**config.mk**
```make
export PLATFORM = ihp-sg13g2
export DESIGN_NAME = key_action_mapper
export DESIGN_NICKNAME = d
export VERILOG_FILES = /design/src/rtl/key_action_mapper_pkg.sv /design/src/rtl/key_action_mapper_repeat_timer.sv /design/src/rtl/key_action_mapper.sv
export SDC_FILE = /design/constraint.sdc
export NUM_CORES = 1
export LEC_CHECK = 0
export ABC_AREA = 1
export BUFFER_PORTS_ARGS = -buffer_cell sg13g2_buf_2
export CAP_MARGIN = 20
export CORE_MARGIN = 24
export CORE_UTILIZATION = 48
export CTS_CLUSTER_DIAMETER = 150
export DETAILED_ROUTE_END_ITERATION = 7
export GPL_TIMING_DRIVEN = 1
export PLACE_DENSITY_LB_ADDON = 0.12
export SLEW_MARGIN = 10
export SYNTH_ARGS = -nofsm -noshare
export SYNTH_HDL_FRONTEND = slang
export SYNTH_SLANG_ARGS = --single-unit
```
**constraint.sdc**
```tcl
create_clock -name clk -period 1.51 [get_ports clk]
set_input_delay 0.302 -clock clk [delete_from_list [all_inputs] [get_ports clk]]
set_output_delay 0.302 -clock clk [all_outputs]
set_load 0.01 [all_outputs]
```
**src/rtl/key_action_mapper_pkg.sv**
```systemverilog
// Shared constants for the keyboard action mapper: PS/2 key codes, the break marker,
// action indices, the default action code table and the repeat FSM state type.
package keyboardPkg;

  localparam logic [15:0] RELEASED  = 16'h00F0;

  localparam logic [15:0] KEY_A     = 16'h001C;
  localparam logic [15:0] KEY_D     = 16'h0023;
  localparam logic [15:0] KEY_SPACE = 16'h0029;
  localparam logic [15:0] KEY_W     = 16'h001D;
  localparam logic [15:0] KEY_S     = 16'h001B;
  localparam logic [15:0] KEY_ENTER = 16'h005A;

  localparam int ACT_LEFT  = 0;
  localparam int ACT_RIGHT = 1;
  localparam int ACT_JUMP  = 2;
  localparam int ACT_UP    = 3;
  localparam int ACT_DOWN  = 4;
  localparam int ACT_START = 5;

  localparam int NUM_DEFAULT_ACTIONS = 6;

  localparam logic [15:0] DEFAULT_ACTION_CODES [NUM_DEFAULT_ACTIONS] =
    '{KEY_A, KEY_D, KEY_SPACE, KEY_W, KEY_S, KEY_ENTER};

  typedef enum logic [1:0] {
    RPT_IDLE   = 2'd0,
    RPT_DELAY  = 2'd1,
    RPT_REPEAT = 2'd2
  } repeat_state_t;

  function automatic int max_int(input int a, input int b);
    return (a > b) ? a : b;
  endfunction

endpackage

```
**src/rtl/key_action_mapper_repeat_timer.sv**
```systemverilog
// Auto-repeat timer: tracks the lowest-index newly pressed action and emits
// timed repeat pulses for it until it is released, cleared or replaced.
module key_repeat_timer
  import keyboardPkg::*;
#(
  parameter int NUM_ACTIONS   = 6,
  parameter int REPEAT_DELAY  = 25_000_000,
  parameter int REPEAT_PERIOD = 5_000_000
) (
  input  logic                   clk,
  input  logic                   rst_n,
  input  logic                   clear,
  input  logic [NUM_ACTIONS-1:0] make_i,
  input  logic [NUM_ACTIONS-1:0] brk_i,
  output logic [NUM_ACTIONS-1:0] rep_o,
  output repeat_state_t          state_o
);

  localparam int CNT_W = $clog2(max_int(REPEAT_DELAY, REPEAT_PERIOD));
  localparam int ACT_W = (NUM_ACTIONS > 1) ? $clog2(NUM_ACTIONS) : 1;

  repeat_state_t    state_q, state_d;
  logic [CNT_W-1:0] cnt_q, cnt_d;
  logic [ACT_W-1:0] act_q, act_d;
  logic [ACT_W-1:0] low_idx;
  logic             rep_due;

  always_comb begin
    low_idx = '0;
    for (int i = NUM_ACTIONS - 1; i >= 0; i--) begin
      if (make_i[i]) low_idx = ACT_W'(i);
    end
  end

  always_comb begin
    state_d = state_q;
    cnt_d   = cnt_q;
    act_d   = act_q;
    rep_due = 1'b0;
    case (state_q)
      RPT_DELAY: begin
        if (cnt_q == CNT_W'(REPEAT_DELAY - 1)) begin
          rep_due = 1'b1;
          state_d = RPT_REPEAT;
          cnt_d   = '0;
        end else begin
          cnt_d = cnt_q + CNT_W'(1);
        end
      end
      RPT_REPEAT: begin
        if (cnt_q == CNT_W'(REPEAT_PERIOD - 1)) begin
          rep_due = 1'b1;
          cnt_d   = '0;
        end else begin
          cnt_d = cnt_q + CNT_W'(1);
        end
      end
      default: cnt_d = '0;
    endcase
    // Priority, lowest to highest: timing, release of the tracked key, new press, clear.
    if (state_q != RPT_IDLE && brk_i[act_q]) begin
      state_d = RPT_IDLE;
      cnt_d   = '0;
    end
    if (|make_i) begin
      state_d = RPT_DELAY;
      cnt_d   = '0;
      act_d   = low_idx;
    end
    if (clear) begin
      state_d = RPT_IDLE;
      cnt_d   = '0;
    end
  end

  // A due repeat pulse yields to any key event or clear in the same cycle.
  always_comb begin
    rep_o = '0;
    if (rep_due && !clear && !(|make_i) && !(|brk_i)) rep_o[act_q] = 1'b1;
  end

  assign state_o = state_q;

  always_ff @(posedge clk or negedge rst_n) begin
    if (!rst_n) begin
      state_q <= RPT_IDLE;
      cnt_q   <= '0;
      act_q   <= '0;
    end else begin
      state_q <= state_d;
      cnt_q   <= cnt_d;
      act_q   <= act_d;
    end
  end

endmodule

```
**src/rtl/key_action_mapper.sv**
```systemverilog
// Maps PS/2 make/break key events to held levels, press/release pulses and facing.
// Build with KEY_REPEAT_EN defined to add timed auto-repeat press pulses.
module key_action_mapper
  import keyboardPkg::*;
#(
  parameter int          NUM_ACTIONS                = 6,
  parameter logic [15:0] ACTION_CODES [NUM_ACTIONS] = keyboardPkg::DEFAULT_ACTION_CODES,
  parameter int          LEFT_IDX                   = 0,
  parameter int          RIGHT_IDX                  = 1,
  parameter int          REPEAT_DELAY               = 25_000_000,
  parameter int          REPEAT_PERIOD              = 5_000_000
) (
  input  logic                   clk,
  input  logic                   rst_n,
  input  logic [31:0]            key_code,
  input  logic                   key_valid,
  input  logic                   clear,
  output logic [NUM_ACTIONS-1:0] held,
  output logic [NUM_ACTIONS-1:0] pressed,
  output logic [NUM_ACTIONS-1:0] released,
  output logic                   facing,
  output logic                   any_held
);

  // key_valid is a one-cycle strobe with no backpressure: key_code is consumed
  // in exactly the cycle key_valid is high, unless clear is also high.
  logic [NUM_ACTIONS-1:0] hit;
  logic                   brk;
  logic                   ev;
  logic [NUM_ACTIONS-1:0] make_pulse, brk_pulse, rep_pulse;

  logic [NUM_ACTIONS-1:0] held_q, held_d;
  logic [NUM_ACTIONS-1:0] pressed_q, pressed_d;
  logic [NUM_ACTIONS-1:0] released_q, released_d;
  logic                   facing_q, facing_d;
  logic                   any_held_q, any_held_d;

  always_comb begin
    hit = '0;
    for (int i = 0; i < NUM_ACTIONS; i++) begin
      hit[i] = (key_code[15:0] == ACTION_CODES[i]);
    end
  end

  assign brk        = (key_code[31:16] == RELEASED);
  assign ev         = key_valid && !clear;
  assign make_pulse = (ev && !brk) ? (hit & ~held_q) : '0;
  assign brk_pulse  = (ev &&  brk) ? (hit &  held_q) : '0;

`ifdef KEY_REPEAT_EN
  repeat_state_t dbg_state_unused;

  key_repeat_timer #(
    .NUM_ACTIONS  (NUM_ACTIONS),
    .REPEAT_DELAY (REPEAT_DELAY),
    .REPEAT_PERIOD(REPEAT_PERIOD)
  ) u_repeat (
    .clk    (clk),
    .rst_n  (rst_n),
    .clear  (clear),
    .make_i (make_pulse),
    .brk_i  (brk_pulse),
    .rep_o  (rep_pulse),
    .state_o(dbg_state_unused)
  );
`else
  logic unused_cfg;
  assign unused_cfg = ^{32'(REPEAT_DELAY), 32'(REPEAT_PERIOD)};
  assign rep_pulse  = '0;
`endif

  always_comb begin
    held_d     = clear ? '0 : ((held_q | make_pulse) & ~brk_pulse);
    pressed_d  = make_pulse | rep_pulse;
    released_d = brk_pulse;
    any_held_d = |held_d;
    facing_d   = facing_q;
    if (make_pulse[LEFT_IDX])       facing_d = 1'b1;
    else if (make_pulse[RIGHT_IDX]) facing_d = 1'b0;
  end

  always_ff @(posedge clk or negedge rst_n) begin
    if (!rst_n) begin
      held_q     <= '0;
      pressed_q  <= '0;
      released_q <= '0;
      facing_q   <= 1'b0;
      any_held_q <= 1'b0;
    end else begin
      held_q     <= held_d;
      pressed_q  <= pressed_d;
      released_q <= released_d;
      facing_q   <= facing_d;
      any_held_q <= any_held_d;
    end
  end

  assign held     = held_q;
  assign pressed  = pressed_q;
  assign released = released_q;
  assign facing   = facing_q;
  assign any_held = any_held_q;

endmodule
```
==> results of run 1 <==
## worst register-to-register path: stages, from the launching register on
cell and delay, ns:
dfrbpq_1 0.25, nand3_1 0.11, nor2_1 0.07, nor2_1 0.04, nand2_1 0.04, nor2b_1 0.11, nand3_1 0.08
## layer usage
metal | part of all wire | up-vias | track usage | wire length [um]
Metal1 | - | 603 | - | -
Metal2 | 0.58 | 437 | 0.1468 | 2658
Metal3 | 0.40 | 17 | 0.07390 | 1827
Metal4 | 0.021 | 0 | 0.0007550 | 96
Metal5 | 0 | - | 0 | 0
## worst paths after layout
| kind | from | slack (ns) | cells past startpoint | end |
|---|---|---|---|---|
| min in group asynchronous | rst_n | 0.32 | 1 | released[2] |
| worst max-delay path | key_code[28] | 0.33 | 12 | any_held |
| worst max register to register | held[1] | 0.70 | 6 | any_held |
| max in group asynchronous | rst_n | 0.92 | 2 | released[3] |
| worst min-delay path | held[3] | 0.30 | 1 | pressed[3] |
| worst min register to register | held[3] | 0.30 | 1 | pressed[3] |
## where the power goes
| group | total, mW | internal, mW | switching (mW) |
|---|---|---|---|
| Combinational | 0.0698 | 0.0343 | 0.0354 |
| Sequential | 0.712 | 0.712 | 0.00000395 |
| Clock | 0.164 | 0.0657 | 0.0980 |
| Total | 0.945 | 0.812 | 0.133 |
## state kept, by name (all words and copies together) (netlist names)
signal and count:
held 6, pressed 6, any_held 1, released 6, facing 1
## final cells by class
cell class | count | area [um^2]
flip-flops and latches | 20 | 979.8
inverters | 22 | 125.2
multi-input cells | 107 | 914.5
repair buffers | 60 | 535.2
clock buffers | 5 | 45.36
fillers | 209 | 1319
## metrics by stage
stage	total power [mW]	area, um^2	instances	setup slack, ns	util
detailed placement	0.7929	2555	209	0.1356	0.6519
floorplan	0.7470	2034	150	0.3622	-
finish	0.9453	2600	214	0.3278	0.6634
CTS	0.9525	2600	214	0.3358	0.6634
global route	0.9782	2600	214	0.1823	0.6634
global placement	0.7895	2555	209	0.1951	0.6519
## cell families after synthesis
logic type / share of synthesized area
buffers and inverters: 0.06869
DFF: 0.4817
AOI/OAI and AO/OA: 0.02676
and+or+nand+nor: 0.4228
## cells in the final DEF (no fill, tap or decap)
master / n
nand2_1: 27
buf_2: 60
nor3_1: 4
nand3b_1: 2
nor2_1: 32
dfrbpq_1: 20
nor2b_1: 4
and3_1: 2
nand2b_1: 2
nor2b_2: 1
nor4_1: 2
inv_4: 1
a21oi_1: 3
nand3_1: 8
inv_1: 21
nor2_2: 11
nand2_2: 5
and2_1: 1
o21ai_1: 3
buf_1: 5
==> results.cfg, run 1 <==
[status]
status = finished clean

[sta]
hold_violations = 0
setup_tns_ns = 0
skew_ns = 0.008106
rsz0062_at_grt = no
max_freq_mhz = 845.9
worst_hold_slack_ns = 0.3043
slew_viol_final = 0
worst_pin_slew_ns = 0.2634
min_period_ns = 1.182
min_period_over_period = 0.7829
drv_fanout = 0
relSlewSlack = 0.8949
setup-violations-final = 0

[clocking]
cts_setup_buffers = 0
cts_buffers = 5
cts.sinks = 20
clock_path_buffers = 2
clk_pin_slew_ns = 0.05
post_cts_resized = 0
cts_tree = done
cts_hold_buffers = 0
htree_levels = 2
clk_latency_ns = 0.19
clockRootBuffer = buf_2

[worst_setup_path]
slowest_delay_ns = 0.16
cp_cell_sequence = buf_2 > nor2_1 > nand2_1 > nor2_1 > nand3_1 > buf_1 > nor2b_1 > nand2_1 > nand2_1 > nor2b_1 > nor2b_1 > nand3_1
path_delay_family = simple AND/OR/NAND/NOR gates
worstSetupPathType = primary input to flop
slowest_stage = buf_1
startpoint_type = primary input
path_max_fanout = 8
end_kind = flop
critPathBufInv = 2
arrival_ns = 1.25
cp_data_required_time_ns = 1.58

[detailed_routing]
wl_per_cell_um = 21.41
vias_per_cell = 4.939
first_iter_violations = 98
drtPass1Iterations = 4
routed_wl_um = 4581
route.vias.total = 1057
ant_nets = 0
drc = 0

[final_layout]
area_growth_pct = 27.83
finalNetCount = 252
insertedDiodeCount = 0
drive_gt1_frac = 0.3645

[yosys]
synthesis.area_um2 = 2034
yosysMostFrequentCell = nor2_1
synth_top_area_share = 0.4817
ys_ff_latch = 20
yosysSeqAreaShare = 0.4817
synthTopCellsByArea = dfrbpq_1 48%, nor2_1 11%, nand2_1 9.6%, nor2_2 5.9%, inv_1 5.6%
syn_area_per_cell_um2 = 13.56
synth_warnings = 1
synth_largest_area_cell = dfrbpq_1
netlist_top_cells_count = 32 x nor2_1, 27 x nand2_1, 21 x inv_1, 20 x dfrbpq_1, 11 x nor2_2
syn_inst = 150
synth.distinct_cells = 19
synthFlopType = dfrbpq_1
synth_fp_nets = 186

[grt]
grt_util_all_layers = 0.05314
grt_pass1_vias = 1115
grt_overflow_total = 0
grt_antenna_before_repair = 0
grt_start_max_net_pins = 9
grt_pass1_wl_um = 7200

[die]
core-area_um2 = 3919
dieArea_um2 = 12790
tap_cells = 0
fp-row-count = 16
boundaryPins = 56
die_w_um = 113.1
start_util = 0.5190
die_h_um = 113.1

[place]
gp_congestion = 0.5379
post-dp-hpwl_um = 4064
port_buffers = 55

[power_and_ir_drop]
powerDensity_nw_per_um2 = 363.6
p_leak_nw = 94.32
ir_drop_mv = 3.712

[flow_run]
drv_cap = 0

[worst_hold_path]
hp-class = flop to flop
No activity file was read; power rests on OpenSTA's default activity.
==> run 2: changes to the inputs <==
--- a/config.mk
+++ b/config.mk
@@ -9,7 +9,7 @@
 export BUFFER_PORTS_ARGS = -buffer_cell sg13g2_buf_2
 export CAP_MARGIN = 20
 export CORE_MARGIN = 24
-export CORE_UTILIZATION = 48
+export CORE_UTILIZATION = 43
 export CTS_CLUSTER_DIAMETER = 150
 export DETAILED_ROUTE_END_ITERATION = 7
 export GPL_TIMING_DRIVEN = 1
==> constraint.sdc (replaced) <==
create_clock -name clk -period 0.9 [get_ports clk]
set_input_delay 0.18 -clock clk [delete_from_list [all_inputs] [get_ports clk]]
set_output_delay 0.18 -clock clk [all_outputs]
set_load 0.01 [all_outputs]
==> run 2 against run 1 <==
Effect of this change:
- the run now ends with setup timing unresolved
- final cell count grew 24%
- sequential power grew 67%
- die area grew 6.6%
- combinational power grew to 2.8 times the previous value
- critical path type unchanged
- largest cell class is now buffers
- highest routed layer unchanged
==> results.cfg, run 2 (synthesis gave the netlist of run 1 again) <==
[final_layout]
area_growth_pct = 60.75
fin_area_um2 = 3270
mostFrequentLayoutCell = buf_2
final_util = 0.7413
insertedDiodeCount = 0
drive_gt1_frac = 0.4528
finalNetCount = 303
final_cell_mix = 59 x buf_2, 50 x buf_1, 30 x nor2_2

[worst_setup_path]
path_max_fanout = 8
cp_data_required_time_ns = 0.97
arrival_ns = 1.01
path_delay_family = simple AND/OR/NAND/NOR gates
critPathBufInv = 3
cp_common_cell = nor2b_1
cp_cell_sequence = buf_2 > nand2_2 > inv_1 > nand2_2 > nor2_2 > nand3_1 > buf_8 > nor2b_1 > nand2_1 > nand2_1 > nor2b_1 > nor2b_1 > nand3_1
slowest_delay_ns = 0.12
worstSetupPathType = primary input to flop
end_kind = flop
startpoint_type = primary input
slowest_stage = buf_8

[power_and_ir_drop]
swShare = 0.1577
clkPwrFrac = 0.172
powerDensity_nw_per_um2 = 511.6
p_total_mw = 1.673
p_int_mw = 1.409
ir_drop_mv = 1.714
p_leak_nw = 93.05
p_sw_mw = 0.2638
p_seq_frac = 0.713
combPwrFrac = 0.115

[detailed_routing]
first_iter_violations = 108
vias_per_cell = 4.762
routed_wl_um = 5696
drc = 0
route.vias.total = 1262
ant_nets = 0
wl_per_cell_um = 21.49
drtPass1Iterations = 4

[place]
post-dp-hpwl_um = 4502
gp_congestion = 0.5699
placed_cell_area_um2 = 2847
port_buffers = 55

[sta]
skew_ns = 0.01108
slew_viol_final = 0
hold_violations = 0
worst_pin_slew_ns = 0.1359
worst_hold_slack_ns = 0.2145
min_period_over_period = 1.043
max_freq_mhz = 1065
rsz0062_at_grt = yes
setup-violations-final = 2
drv_fanout = 0
min_period_ns = 0.9390
relSlewSlack = 0.9458
setup_slack_ns = -0.03899

[grt]
grt_antenna_before_repair = 0
grt_start_max_net_pins = 9
grt_overflow_total = 0
grt_pass1_wl_um = 8719
grt_util_all_layers = 0.05842
grt_pass1_vias = 1331

[die]
tap_cells = 0
dieArea_um2 = 13640
boundaryPins = 56
die_h_um = 116.8
start_util = 0.4611
core-area_um2 = 4411
fp-row-count = 17
die_w_um = 116.8

[clocking]
clk_pin_slew_ns = 0.06
clk_latency_ns = 0.20
clock_path_buffers = 2
cts_tree = done
cts_buffers = 5
cts.sinks = 20
htree_levels = 2
clockRootBuffer = buf_2

[worst_hold_path]
hp-class = primary input to asynchronous set/reset pin

[flow_run]
drv_cap = 0

[status]
violations = setup timing
status = finished, violations left
[run 2: cell types whose count changed in the layout (fill, tap and decap cells not counted), moves of 2 or more]
cell	before	now
buf_16	0	2
inv_2	0	2
buf_1	5	50
buf_8	0	4
nor2_1	32	13
inv_1	21	17
nor2_2	11	30
nand2_1	27	19
nand2_2	5	13
[run 2: per-layer routing]
layer,wire (um),global-route usage,part of all wire
Metal5,0,0,0
Metal4,193,0,0.034
Metal3,2092,0.07822,0.37
Metal2,3410,0.1662,0.60
[run 2: what timing repair did]
action | in CTS | in global routing
pin swaps | 12 | 9
gates resized for setup | 26 | 22
setup buffers | 13 | 3
setup endpoints to repair | 4 | 8
hold buffers | 0 | 0
[run 2: through the flow]
step	std cells	worst slack, ns	TNS, ns
after floorplan	150	-0.1257	-0.2642
after global placement	247	-0.2664	-2.769
after detailed placement	247	-0.3355	-3.538
after CTS	265	-0.008361	-0.008361
after global routing	265	-0.08985	-0.1707
final	265	-0.03899	-0.04997
[run 2: final cells by class]
| type | instances | area (um^2) |
|---|---|---|
| Clock buffer | 5 | 45.36 |
| Fill cell | 215 | 1141 |
| Inverter | 22 | 147.0 |
| Multi-Input combinational cell | 107 | 1045 |
| Sequential cell | 20 | 979.8 |
| Timing Repair Buffer | 111 | 1052 |
[run 2: power by group through the flow]
stage	Combinational, mW	Sequential (mW)	Clock [mW]
after floorplan	0.0393	1.21	0
after global placement	0.133	1.21	0
after detailed placement	0.141	1.21	0
after CTS	0.168	1.19	0.302
after global routing	0.209	1.19	0.343
final	0.192	1.19	0.288
[run 2: path summary, 6_finish.rpt]
| check | from | depth (start not counted) | slack (ns) | endpoint |
|---|---|---|---|---|
| worst max-delay path | key_code[23] | 13 | -0.04 | any_held |
| worst min-delay path | rst_n | 1 | 0.21 | held[5] |
| worst max register to register | held[5] | 5 | 0.09 | any_held |
| worst min register to register | held[3] | 1 | 0.30 | pressed[3] |
| max in group asynchronous | rst_n | 2 | 0.48 | pressed[1] |
| min in group clk | clear | 5 | 0.28 | held[1] |
==> run 3: changes to the inputs <==
--- a/config.mk
+++ b/config.mk
@@ -6,12 +6,13 @@
 export NUM_CORES = 1
 export LEC_CHECK = 0
 export ABC_AREA = 1
-export BUFFER_PORTS_ARGS = -buffer_cell sg13g2_buf_2
 export CAP_MARGIN = 20
-export CORE_MARGIN = 24
-export CORE_UTILIZATION = 43
+export CORE_AREA = 24 24 87 90
+export CTS_BUF_LIST = sg13g2_buf_4 sg13g2_buf_8
 export CTS_CLUSTER_DIAMETER = 150
 export DETAILED_ROUTE_END_ITERATION = 7
+export DIE_AREA = 0 0 111 114
+export DONT_BUFFER_PORTS = 1
 export GPL_TIMING_DRIVEN = 1
 export PLACE_DENSITY_LB_ADDON = 0.12
 export SLEW_MARGIN = 10
==> run 3 against run 2 <==
Effect of this change:
- the flow now finishes without violations
- highest routed layer is now Metal5
- combinational power shrank 64%
- register-to-register slack gained 0.05 ns
- wire length shrank 19%
- critical path type unchanged
- largest power group unchanged
==> results.cfg, run 3 (synthesis gave the netlist of run 1 again) <==
[detailed_routing]
wl_per_cell_um = 23.80
routed_wl_um = 4593
drtPass1Iterations = 6
drc = 0
route.vias.total = 1013
first_iter_violations = 53
ant_nets = 0
vias_per_cell = 5.249

[place]
post-dp-hpwl_um = 3886
port_buffers = 0
dpl_worst_slack_ns = -0.2403
post-place-cells = 184
gp_congestion = 0.4998

[sta]
slew_viol_final = 0
setup-violations-final = 0
hold_violations = 0
min_period_ns = 0.8794
min_period_over_period = 0.9771
setup_slack_ns = 0.02060
worst_pin_slew_ns = 0.1529
max_freq_mhz = 1137
skew_ns = 0.005185
rsz0062_at_grt = yes
relSlewSlack = 0.9390
drv_fanout = 0

[power_and_ir_drop]
powerDensity_nw_per_um2 = 661.8
p_leak_nw = 86.72
ir_drop_mv = 7.205
p_sw_mw = 0.2176
swShare = 0.1317
p_int_mw = 1.434
clkPwrFrac = 0.232
p_seq_frac = 0.726
combPwrFrac = 0.042

[worst_setup_path]
reg2reg_depth = 5
critPathBufInv = 2
cp-endpoint = any_held
r2r_end = any_held
path_depth = 12
cp_common_cell = nor2b_1
path_max_fanout = 7
reg2reg_from = held[5]
slowest_delay_ns = 0.13
cp_cell_sequence = inv_4 > nor2_2 > nand2_2 > nor2_2 > nand3_1 > buf_4 > nor2b_1 > nand2_1 > nand2_1 > nor2b_1 > nor2b_1 > nand3_1
worstSetupPathType = primary input to flop
startpoint = key_code[22]
arrival_ns = 0.94
end_kind = flop
cp_data_required_time_ns = 0.96
startpoint_type = primary input
path_delay_family = simple AND/OR/NAND/NOR gates
slowest_stage = buf_4
regToRegSetupSlack_ns = 0.14

[grt]
grt_start_max_net_pins = 21
grt_antenna_before_repair = 0
grt_pass1_wl_um = 7048
grt_pass1_vias = 1085
grt_overflow_total = 0
grt_util_all_layers = 0.05218

[final_layout]
mostFrequentLayoutCell = buf_1
final_cell_mix = 35 x buf_1, 28 x nor2_2, 22 x nand2_1
final_cells = 193
drive_gt1_frac = 0.2850
area_growth_pct = 22.75
nFillCells = 223
finalNetCount = 231
insertedDiodeCount = 0

[clocking]
cts_tree = done
clock_path_buffers = 2
clk_latency_ns = 0.19
clk_pin_slew_ns = 0.04
cts_hold_buffers = 0
clockRootBuffer = buf_4
cts.sinks = 20
htree_levels = 2
cts_buffers = 5

[die]
core-area_um2 = 3803
die_w_um = 111
start_util = 0.5348
dieArea_um2 = 12650
tap_cells = 0
die_h_um = 114
fp-row-count = 16
boundaryPins = 56

[status]
status = finished clean

[worst_hold_path]
hp-class = primary input to asynchronous set/reset pin

[flow_run]
drv_cap = 0
run 3: changes by cell type in the layout (fill, tap and decap cells not counted), sizes merged:
cell  before  now
buf      116   44
run 3: repair_timing:
action	CTS	global route
setup buffers	1	3
resized for setup	2	28
pin swaps	1	18
endpoints found under the setup margin	2	6
run 3: layout make-up:
type | instances | area [um^2] | area share
Inverter | 22 | 132.5 | 0.05305
Timing Repair Buffer | 39 | 295.7 | 0.1185
Multi-Input combinational cell | 107 | 1016 | 0.4070
Clock buffer | 5 | 72.58 | 0.02907
Sequential cell | 20 | 979.8 | 0.3924
run 3: power groups by stage:
stage | Sequential, mW | Combinational [mW] | Clock [mW]
global route | 1.20 | 0.0782 | 0.435
floorplan | 1.21 | 0.0393 | 0
global placement | 1.21 | 0.0552 | 0
finish | 1.20 | 0.0692 | 0.383
detailed placement | 1.21 | 0.0575 | 0
CTS | 1.20 | 0.0582 | 0.391
run 3: worst min path at each step:
stage / end / slack (ns) / depth (start not counted)
after floorplan: any_held / 0.28 / 0
after global placement: facing / 0.29 / 0
final: facing / 0.09 / 0
after global routing: facing / 0.08 / 0
after detailed placement: facing / 0.29 / 0
after CTS: released[4] / 0.09 / 0
run 3: per-layer routing:
metal	vias up	wire length [um]	share of wire	track usage
Metal2	424	2624	0.57	0.1377
Metal4	2	60	0.013	0
Metal1	565	-	-	-
Metal3	22	1900	0.41	0.07900
Metal5	-	7	0.0015	0
run 3: metrics by stage:
step	instance area (um^2)	util	total power, mW	hold slack [ns]	setup TNS (ns)
2_1_floorplan	2041	-	1.253	0.2770	-0.2642
3_3_place_gp	2290	0.6021	1.269	0.2869	-1.562
3_5_place_dp	2290	0.6021	1.271	0.2870	-2.044
4_1_cts	2377	0.6250	1.649	0.09348	0
5_1_grt	2497	0.6565	1.711	0.08015	-0.09642
6_report	2497	0.6565	1.652	0.09103	0
